===== config.mk =====
export PLATFORM = ihp-sg13g2
export DESIGN_NAME = pipe_hazard_ctrl
export DESIGN_NICKNAME = d
export VERILOG_FILES = /design/src/rtl/pipe_hazard_ctrl.sv
export SDC_FILE = /design/constraint.sdc
export NUM_CORES = 1
export LEC_CHECK = 0
export ABC_AREA = 0
export BUFFER_PORTS_ARGS = -buffer_cell sg13g2_buf_2
export CAP_MARGIN = 20
export CORE_MARGIN = 20
export CORE_UTILIZATION = 49
export CTS_BUF_LIST = sg13g2_buf_8
export DETAILED_ROUTE_END_ITERATION = 8
export PLACE_DENSITY = 0.82
export REMOVE_ABC_BUFFERS = 1
export SLEW_MARGIN = 20
export SYNTH_ARGS = -nofsm -noshare
export SYNTH_HDL_FRONTEND = slang
export SYNTH_SLANG_ARGS = --single-unit
export TNS_END_PERCENT = 30

===== constraint.sdc =====
create_clock -name clk -period 1.1 [get_ports clk]
set_input_delay 0.055 -clock clk [delete_from_list [all_inputs] [get_ports clk]]
set_output_delay 0.055 -clock clk [all_outputs]
set_load 0.05 [all_outputs]

===== src/rtl/pipe_hazard_ctrl.sv =====
// Pipeline sequencer for the 5-stage core: stalls, flushes,
// memory wait, perf counters and sticky memory timeout.
module pipe_hazard_ctrl #(
  parameter int FORWARDING  = 1,
  parameter int MEM_TIMEOUT = 255,
  parameter int CNT_W       = 16
) (
  input  logic             clk,
  input  logic             reset,
  input  logic [4:0]       rsID,
  input  logic [4:0]       rtID,
  input  logic             useRtID,
  input  logic [4:0]       rdEX,
  input  logic             wrEX,
  input  logic             ldEX,
  input  logic [4:0]       rdME,
  input  logic             wrME,
  input  logic [4:0]       rdWB,
  input  logic             wrWB,
  input  logic             brTakenME,
  input  logic             memReqME,
  input  logic             memReady,
  output logic             pcEn,
  output logic             ifidEn,
  output logic             ifidBubble,
  output logic             idexEn,
  output logic             idexBubble,
  output logic             exmeEn,
  output logic             exmeBubble,
  output logic             mewbEn,
  output logic             mewbBubble,
  output logic [CNT_W-1:0] stallCount,
  output logic [CNT_W-1:0] flushCount,
  output logic             memErr
);

  typedef enum logic [1:0] {
    RUN,
    STALL,
    FLUSH,
    MEMWAIT
  } state_t;

  localparam logic [7:0] TO8 = 8'(MEM_TIMEOUT);

  state_t     state;
  logic [7:0] waitCnt;
  logic [7:0] nextWait;

  logic exHit, meHit, wbHit;
  logic hazard, memWait, inShadow;
  logic mwAct, flAct, stAct;

  function automatic logic srcHit(
    input logic [4:0] rd,
    input logic       wr,
    input logic [4:0] rs,
    input logic [4:0] rt,
    input logic       useRt
  );
    return wr && (rd != 5'd0) &&
           ((rs == rd) || (useRt && (rt == rd)));
  endfunction

  assign exHit = srcHit(rdEX, wrEX, rsID, rtID, useRtID);
  assign meHit = srcHit(rdME, wrME, rsID, rtID, useRtID);
  assign wbHit = srcHit(rdWB, wrWB, rsID, rtID, useRtID);

  assign hazard = (FORWARDING != 0) ? (ldEX & exHit)
                                    : (exHit | meHit | wbHit);

  assign memWait  = memReqME & ~memReady;
  assign inShadow = (state == FLUSH);

  assign mwAct = ~reset & memWait;
  assign flAct = ~reset & ~memWait & ~inShadow & brTakenME;
  assign stAct = ~reset & ~memWait & ~inShadow & ~brTakenME & hazard;

  assign nextWait = (waitCnt == TO8) ? waitCnt : waitCnt + 8'd1;

  // Stage enables and bubble selects for this cycle's action
  always_comb begin
    pcEn       = 1'b1;
    ifidEn     = 1'b1;
    ifidBubble = 1'b0;
    idexEn     = 1'b1;
    idexBubble = 1'b0;
    exmeEn     = 1'b1;
    exmeBubble = 1'b0;
    mewbEn     = 1'b1;
    mewbBubble = 1'b0;
    unique case (1'b1)
      reset: begin
        pcEn       = 1'b0;
        ifidBubble = 1'b1;
        idexBubble = 1'b1;
        exmeBubble = 1'b1;
        mewbBubble = 1'b1;
      end
      mwAct: begin
        pcEn       = 1'b0;
        ifidEn     = 1'b0;
        idexEn     = 1'b0;
        exmeEn     = 1'b0;
        mewbBubble = 1'b1;
      end
      flAct: begin
        ifidBubble = 1'b1;
        idexBubble = 1'b1;
        exmeBubble = 1'b1;
      end
      stAct: begin
        pcEn       = 1'b0;
        ifidEn     = 1'b0;
        idexBubble = 1'b1;
      end
      default: ;
    endcase
  end

  // Sequencer state, wait timer, counters and sticky error
  always_ff @(posedge clk) begin
    if (reset) begin
      state      <= RUN;
      waitCnt    <= 8'd0;
      stallCount <= '0;
      flushCount <= '0;
      memErr     <= 1'b0;
    end else begin
      unique case (1'b1)
        mwAct:   state <= MEMWAIT;
        flAct:   state <= FLUSH;
        stAct:   state <= STALL;
        default: state <= RUN;
      endcase
      if (mwAct) begin
        waitCnt <= nextWait;
        if (nextWait == TO8)
          memErr <= 1'b1;
      end else begin
        waitCnt <= 8'd0;
      end
      if ((mwAct || stAct) && (stallCount != '1))
        stallCount <= stallCount + CNT_W'(1);
      if (flAct && (flushCount != '1))
        flushCount <= flushCount + CNT_W'(1);
    end
  end

endmodule


# ---- Yosys cells after proc, flatten, opt, wreduce, memory -nomap -nowiden
# Cells that the tools add are included.
# Widths: inputs -> output; s select.
dict set report totals {
  in_bits 35
  ff_bits 43
}
dict set report op_classes {
  n_eq_ne 7
  n_mux 8
  bitwise 14
  reduce_logical 15
  n_addsub 3
}
# cell n
set ops {}
lappend ops {{$add 16x1->16 const B} 2}
lappend ops {{$ne 16x16->1 const B} 2}
lappend ops {{$eq 8x8->1 const B} 2}
lappend ops {{$eq 5x5->1} 2}
lappend ops {{$add 8x1->8 const B} 1}
lappend ops {{$and 1x1->1} 8}
lappend ops {{$mux 8} 1}
lappend ops {{$reduce_or 2->1} 4}
lappend ops {{$mux 1} 6}
lappend ops {{$not 1->1} 6}
lappend ops {{$pmux 2 s3} 1}
lappend ops {{$reduce_or 3->1} 2}
lappend ops {{$logic_and 1x1->1} 5}
lappend ops {{$reduce_bool 5->1} 1}
lappend ops {{$eq 2x2->1 const B} 1}
lappend ops {{$logic_or 1x1->1} 2}
lappend ops {{$reduce_and 2->1} 1}

# ---- Logic depth before layout (Yosys ltp)
# Gate-level depths: netlist of the first run.
dict set report depth {
  ltp_word 9
  mapped_depth 9
}

# ---- Worst setup path before layout of the first run
# Ideal clock, no wire load.
dict set report synth_path {
  kind {flip-flop to flip-flop}
  from {register stallCount[10]}
  to {register stallCount[4]}
  setup_ns 0.122
  required_time_ns 0.978
  t_arrival_ns 1.247
  path_slack_ns -0.269
  n_path_buf 0
  path_stages_with_launch 7
  synth_period_minus_slack_ns 1.369
  path_cell_list {dfrbpq_1 and4_1 and4_2 nand2_1 and4_1 nand3_1 mux2_1}
}
dict set report synth_between {
  elab_chain_len 2
}
# item line
set synth_lines {}
lappend synth_lines {{from (decl)} 32} ;# output logic [CNT_W-1:0] stallCount,
lappend synth_lines {{from (signal assigned)} 144} ;# stallCount <= stallCount + CNT_W'(1);
lappend synth_lines {{$ne 16x16->1} 143} ;# if ((mwAct || stAct) && (stallCount != '1))
lappend synth_lines {{$logic_and 1x1->1} 143}
# Every way passes these cells.
# A chain may end at the register's enable or synchronous reset.

# ---- Worst setup path in the final report of the first run
dict set report layout_path {
  from {register state[0]}
  to {register stallCount[1]}
}
dict set report layout_between {
  elab_chain_len 7
}
# item line
set layout_lines {}
lappend layout_lines {{from (decl)} 46} ;# state_t state;
lappend layout_lines {{from (signal assigned)} 124} ;# state <= RUN;
lappend layout_lines {{from (signal assigned)} 131} ;# mwAct: state <= MEMWAIT;
lappend layout_lines {{from (signal assigned)} 132} ;# flAct: state <= FLUSH;
lappend layout_lines {{$eq 2x2->1} 73} ;# assign inShadow = (state == FLUSH);
lappend layout_lines {{$not 1->1} 77} ;# assign stAct = ~reset & ~memWait & ~inShadow & ~brTakenME & hazard;
lappend layout_lines {{$and 1x1->1 (3 in a row)} 77}
lappend layout_lines {{$logic_or 1x1->1} 143}
lappend layout_lines {{$logic_and 1x1->1} 143}
# Every way passes these cells.

==> key figures, run 1 <==
Yosys
  • Gate Count Post-Synth: 258
  • Warnings, synthesis: 1
  • Library cells used by synthesis: 36
  • Synth area leader: dfrbpq_1
  • Post-synthesis mux area share: 0.0335
  • Post-synth top cells: 43 x dfrbpq_1, 34 x nor2_1, 20 x nand3_1, 18 x nand2_1, 17 x xor2_1
  • Mapped Area: 0.00433 mm^2
  • Largest family of logic cells by synthesized area: simple AND/OR/NAND/NOR gates
  • Synth top area cells: dfrbpq_1 49%, nor2_1 5.7%, xor2_1 5.7%
  • Mean post-synth cell area: 16.8 um^2
  • Top-count cell post-synth: dfrbpq_1
  • Register area share after synthesis: 0.486
  • Compound-Gate Fraction of Synth Area: 0.0712
  • Share of the synthesized area in the top cell type: 0.486
  • XOR/XNOR Fraction of Synth Area: 0.0737
  • Ys flop type: dfrbpq_1
  • Simple-gate share of the synthesized area: 0.283
  • Flops & latches, synth: 43

Finish
  • Fin cells: 437
  • Final Core Density: 0.709
  • Multi-input logic area: 0.00202 mm^2
  • Share of layout cells above drive strength 1: 0.233
  • Fillers: 410
  • Register area: 0.00211 mm^2
  • Antenna cells: 0
  • Area grow syn2layout: 39.0%
  • Count of nets after finishing: roughly 470

Die
  • Die Width: 134 um
  • IO Count: 77
  • Std-Cell Rows: 24
  • Starting Density: 0.510
  • Tap Cells: 0
  • DIE HEIGHT: 134 um
  • Core area: 0.00849 mm^2
  • Die ar.: roughly 0.018 mm^2

GRT
  • Metal4 Use GR: 0
  • Total GRT Usage: 0.0706
  • Metal2 Use GR: 0.203
  • Grt Metal3 use: 0.0943
  • First-pass GRT wire length: 14,000 um
  • Initial antenna violation count: 0
  • Vias in the first global route: 2,247
  • Largest net degree at the start of global routing: 9
  • Total grt overflow: 0
  • Busiest layer in global routing: Metal2

STA
  • Minimum clock period: 1200 ps
  • Max Slew Vio Count: 0
  • Fin crit share: 1.09
  • PnR worst setup slack: -102 ps
  • Slew margin rel.: 0.922
  • Max-fanout violation count: 0
  • Setup_tns: -1640 ps
  • Max Fclk: 832 MHz
  • RSZ-0062 raised after global routing: true
  • Worst Max-Slew Pin Slew: 195 ps
  • Final Hold Viols: 0
  • Clock skew: between 2 and 3 ps
  • Final setup fails: 30

Worst hold path
  • Hold endpoint: stallCount[12]
  • Hold Path Stages: 3
  • HP Class: input pin to flop
  • Min-delay src: reset

Clocking
  • Clock Tree Buf Depth: 2
  • CTS sink count: between 40 and 50
  • Clk root buf: buf_8
  • Cts hold-fix bufs: 0
  • Inserted Clock Buffers: 9
  • CTS HTree Levels: 3
  • CTS tree: done
  • Worst-Skew Late Latency: 170 ps
  • Clock transition at path regs: approximately 30 ps

Power
  • Pint: 0.00285 W
  • Sw Share: 0.164
  • PwrDens: 566 mW/mm^2
  • Leakage: 189 nW
  • Sw power: about 0.00056 W
  • Flop pwr share: 0.627
  • Clk network pwr share: 0.300
  • Worst VDD drop: roughly 8.4 mV
  • Gate power share: 0.073

Setup path
  • Start point of the critical path: state[0]
  • Reg2reg end: stallCount[1]
  • Worst path cell trace: nand2b_1 -> nand4_1 -> or3_1 -> o21ai_1 -> buf_8 -> buf_16 -> nand3_1 -> mux2_1
  • Critical path buffer and inverter count: 2
  • Slowest stage cell, crit path: dfrbpq_1
  • Instance count on the critical path: 8
  • Worst path top cell family by delay: simple AND/OR/NAND/NOR gates
  • CP Capture Type: flop
  • Reg2Reg Setup Slack: -100 ps
  • WP data required: 1150 ps
  • Reg-to-reg startpoint: state[0]
  • Startpoint types: flop
  • CP Max Fanout: 8
  • Worst Setup Path Type: flop to flop
  • CP peak stage delay: 170 ps
  • Worst Path Arrival: 1250 ps
  • R2R depth: 8

Run
  • Max-Cap Viols: 0

Route
  • Antenna viol nets, final: 0
  • DR iter-0 viols: 115
  • Via count: about 2,200
  • Post-detailed-route DRC marker count: 0
  • Wire length per cell: just over 20 um
  • Drt via density: 5.03
  • DR pass1 iterations: 4
  • Routed wire length: roughly 9000 um

Place
  • I/O Buffers: between 60 and 70
  • GPL Wtd Cong: 0.510
  • HPWL Detailed: 7340 um
  • Dpl cells: 417

Run status
  • Outcome: finished with violations
  • Violated checks: setup timing
[cells in the final DEF, fill, tap and decap left out, types with 2 or more instances in the layout]
cell,instances
a21o_1,8
a21oi_1,13
and2_1,4
and3_1,3
and4_1,5
buf_1,57
buf_2,66
buf_4,4
buf_8,15
dfrbpq_1,43
inv_1,14
mux2_1,8
nand2_1,17
nand2_2,2
nand2b_1,3
nand3_1,20
nand4_1,11
nor2_1,33
nor2b_1,9
nor3_1,8
nor3_2,4
nor4_2,2
o21ai_1,6
or3_1,2
tiehi,44
xnor2_1,5
xor2_1,17
[how the worst max path moves through the flow]
stage,end,slack (ps)
after CTS,stallCount[1],-90
after detailed placement,stallCount[13],-130
after global placement,stallCount[1],-100
final,stallCount[1],-100
after floorplan,stallCount[6],-820
after global routing,flushCount[8],-190
[through the flow]
stage                     power, W  area, um^2  worst slack (ps)  hold slack, ps
final                      0.00341        6020              -102             250
after global routing       0.00350        6020              -191             256
after CTS                  0.00342        5980             -94.7             244
after detailed placement   0.00238        5600              -126             299
after global placement     0.00237        5600             -98.2             295
after floorplan            0.00227        4500              -821             108
[cell families (layout without fill, tap and decap cells)]
group / count (synthesis) / count (layout)
and+or+nand+nor: 131 / 131
DFF: 43 / 43
AOI/OAI and AO/OA: 30 / 30
buffers and inverters: 23 / 159
xor gates and xnor gates: 22 / 22
muxes: 8 / 8
other: 1 / 44
[cell type report]
type / instances / area share
tie cells: 44 / 0.0531
clock inverters: 5 / 0.00452
multi-input cells: 191 / 0.336
inverters: 11 / 0.0124
clock buffers: 9 / 0.0353
repair buffers: 134 / 0.209
flip-flops and latches: 43 / 0.350
[flip-flops by register name (all words and copies together), names as in the netlist]
| register | flops |
|---|---|
| waitCnt | 8 |
| state | 2 |
| memErr | 1 |
| flushCount | 16 |
| stallCount | 16 |
[power by group through the flow]
stage / clock network [W] / logic (W) / registers [W]
after floorplan: 0 / 0.000101 / 0.00217
after global routing: 0.00110 / 0.000268 / 0.00213
after detailed placement: 0 / 0.000220 / 0.00215
after global placement: 0 / 0.000214 / 0.00215
after CTS: 0.00104 / 0.000239 / 0.00214
final: 0.00102 / 0.000249 / 0.00214
[worst reg2reg max path: stages, from the launching register on]
cell and delay, ps:
dfrbpq_1 170, nand2b_1 70, nand4_1 90, or3_1 160, o21ai_1 150, buf_8 140
buf_16 80, nand3_1 90, mux2_1 150
[metal layers]
layer   up-vias  part of all wire  routed length (um)
Metal1     1232                 -                   -
Metal2      933              0.61                5480
Metal3       33              0.37                3360
Metal4        0             0.021                 188
Metal5        -                 0                   0
[what timing repair did]
action / in CTS / in global routing
pin swaps: 26 / 11
setup endpoints to repair: 28 / 38
resized for setup: 15 / 8
endpoints found under the hold margin: 0 / 0
setup buffers: 4 / 2
Power figures use the tool's default switching activity.
==> inputs of run 2 (changes only) <==
clock period = 0.99 ns   (was 1.1 ns; I/O delays follow)
==> key figures, run 2 (synthesis results as in run 1) <==
Run status
  • Outcome: finished with violations (unchanged)
  • Violated checks: setup timing (unchanged)

Power
  • PwrDens: 624 mW/mm^2 (was 566 mW/mm^2)
  • Worst VDD drop: 6.63 mV (was 8.42 mV)
  • Leakage: 185 nW (was 189 nW)

Setup path
  • WP data required: 1050 ps (was 1150 ps)
  • CP Capture Type: flop (unchanged)
  • Reg2reg end: stallCount[11] (was stallCount[1])
  • Worst Path Arrival: 1230 ps (was 1250 ps)
  • Reg-to-reg startpoint: state[0] (unchanged)
  • R2R depth: 8 (unchanged)
  • Reg2Reg Setup Slack: -190 ps (was -100 ps)
  • Startpoint types: flop (unchanged)
  • Worst Setup Path Type: flop to flop (unchanged)
  • CP Max Fanout: 5 (was 8)

Worst hold path
  • Min-delay src: reset (unchanged)
  • Hold Path Stages: 3 (unchanged)
  • Hold endpoint: stallCount[12] (unchanged)
  • HP Class: input pin to flop (unchanged)

STA
  • Final Hold Viols: 0 (unchanged)
  • PnR worst setup slack: -186 ps (was -102 ps)
  • Max Fclk: 851 MHz (was 832 MHz)
  • Clock skew: 4.50 ps (was 2.66 ps)
  • Max Slew Vio Count: 0 (unchanged)
  • Max-fanout violation count: 0 (unchanged)
  • Worst Max-Slew Pin Slew: 180 ps (was 195 ps)
  • Final setup fails: 37 (was 30)
  • Minimum clock period: 1180 ps (was 1200 ps)
  • Fin crit share: 1.19 (was 1.09)
  • Slew margin rel.: 0.928 (was 0.922)
  • RSZ-0062 raised after global routing: true (unchanged)

GRT
  • First-pass GRT wire length: 14,500 um (was 14,000 um)
  • Total GRT Usage: 0.0733 (was 0.0706)
  • Initial antenna violation count: 0 (unchanged)
  • Vias in the first global route: 2,348 (was 2,247)
  • Largest net degree at the start of global routing: 9 (unchanged)
  • Total grt overflow: 0 (unchanged)

Clocking
  • Inserted Clock Buffers: 9 (unchanged)
  • Clock transition at path regs: 30 ps (about the same)
  • Clock Tree Buf Depth: 2 (unchanged)
  • CTS tree: done (unchanged)
  • CTS HTree Levels: 3 (unchanged)
  • Worst-Skew Late Latency: 180 ps (was 170 ps)
  • Clk root buf: buf_8 (unchanged)
  • CTS sink count: 43 (unchanged)

Die
  • Std-Cell Rows: 24 (unchanged)
  • Die Width: 134 um (unchanged)
  • Tap Cells: 0 (unchanged)
  • DIE HEIGHT: 134 um (unchanged)
  • Core area: 0.00849 mm^2 (unchanged)
  • Starting Density: 0.510 (unchanged)
  • IO Count: 77 (unchanged)
  • Die ar.: 0.0180 mm^2 (unchanged)

Route
  • DR iter-0 viols: 93 (was 115)
  • DR pass1 iterations: 4 (unchanged)
  • Routed wire length: 9110 um (was 9030 um)
  • Via count: 2,253 (was 2,198)
  • Antenna viol nets, final: 0 (unchanged)
  • Drt via density: 5.00 (was 5.03)
  • Post-detailed-route DRC marker count: 0 (unchanged)
  • Wire length per cell: 20.2 um (was 20.7 um)

Place
  • Dpl cells: 432 (was 417)
  • I/O Buffers: 63 (unchanged)
  • GPL Wtd Cong: 0.509 (was 0.510)
  • Pre-CTS setup slack: -233 ps (was -126 ps)
  • HPWL Detailed: 7400 um (was 7340 um)

Finish
  • Commonest non-fill, non-tap cell in the layout: buf_1 (was buf_2)
  • Biggest regs: flushCount: 16 flops, stallCount: 16 flops, waitCnt: 8 flops (unchanged)
  • Count of nets after finishing: 483 (was 469)
  • Most frequent cells in the layout: 74 x buf_1, 65 x buf_2, 44 x tiehi (was 66 x buf_2, 57 x buf_1, 44 x tiehi)
  • Multi-input logic area: 0.00204 mm^2 (was 0.00202 mm^2)
  • Fillers: 412 (was 410)
  • Fin cells: 451 (was 437)
  • Share of layout cells above drive strength 1: 0.233 (about the same)
  • Area grow syn2layout: 40.0% (was 39.0%)
  • Register area: 0.00211 mm^2 (about the same)
  • Antenna cells: 0 (unchanged)

Run
  • Max-Cap Viols: 0 (unchanged)
[run 2: per-stage QoR]
stage                     cell area, um^2  hold slack, ps   util  setup TNS, ps  total power, W
final                                6060             200  0.714          -3960         0.00378
after global routing                 6060             222  0.714          -7240         0.00389
after CTS                            6020             200  0.709          -3850         0.00380
after detailed placement             5680             299  0.669          -5150         0.00263
after global placement               5680             295  0.669          -4620         0.00263
after floorplan                      4500             102      -         -20690         0.00252
[run 2: layer usage]
| metal | vias up | global-route usage | wire [um] |
|---|---|---|---|
| Metal5 | - | 0 | 5 |
| Metal4 | 2 | 0 | 181 |
| Metal3 | 47 | 0.101 | 3370 |
| Metal2 | 942 | 0.206 | 5550 |
| Metal1 | 1262 | - | - |
[run 2: critical path: stages, from the launching register on]
cell,delay [ps]
dfrbpq_1,170
nand2b_1,70
nand4_1,90
or3_1,160
o21ai_1,90
buf_2,120
buf_8,90
nand4_1,120
mux2_1,160
[run 2: power breakdown]
part | switching [W] | internal [W] | total (W)
Sequential | 0.00000302 | 0.00237 | 0.00237
Combinational | 0.000160 | 0.000101 | 0.000261
Clock | 0.000467 | 0.000683 | 0.00115
Total | 0.000629 | 0.00315 | 0.00378
[run 2: layout make-up]
class | count | share of cell area
Multi-Input combinational cell | 191 | 0.336
Clock buffer | 9 | 0.0350
Timing Repair Buffer | 148 | 0.212
Inverter | 11 | 0.0120
Tie cell | 44 | 0.0527
Sequential cell | 43 | 0.348
Clock inverter | 5 | 0.00449
[run 2: what timing repair did]
item | in CTS | in global routing
endpoints found under the setup margin | 37 | 39
hold buffers | 0 | 0
pin swaps | 23 | 18
resized for setup | 17 | 8
setup buffers | 4 | 1
[run 2: how the worst max path moves through the flow]
stage	startpoint	slack [ps]	end
3_5_place_dp	state[0]	-230	stallCount[1]
3_3_place_gp	state[0]	-210	stallCount[1]
2_1_floorplan	memReady	-930	stallCount[6]
6_report	state[0]	-190	stallCount[11]
5_1_grt	stallCount[2]	-270	stallCount[10]
4_1_cts	state[0]	-180	stallCount[11]
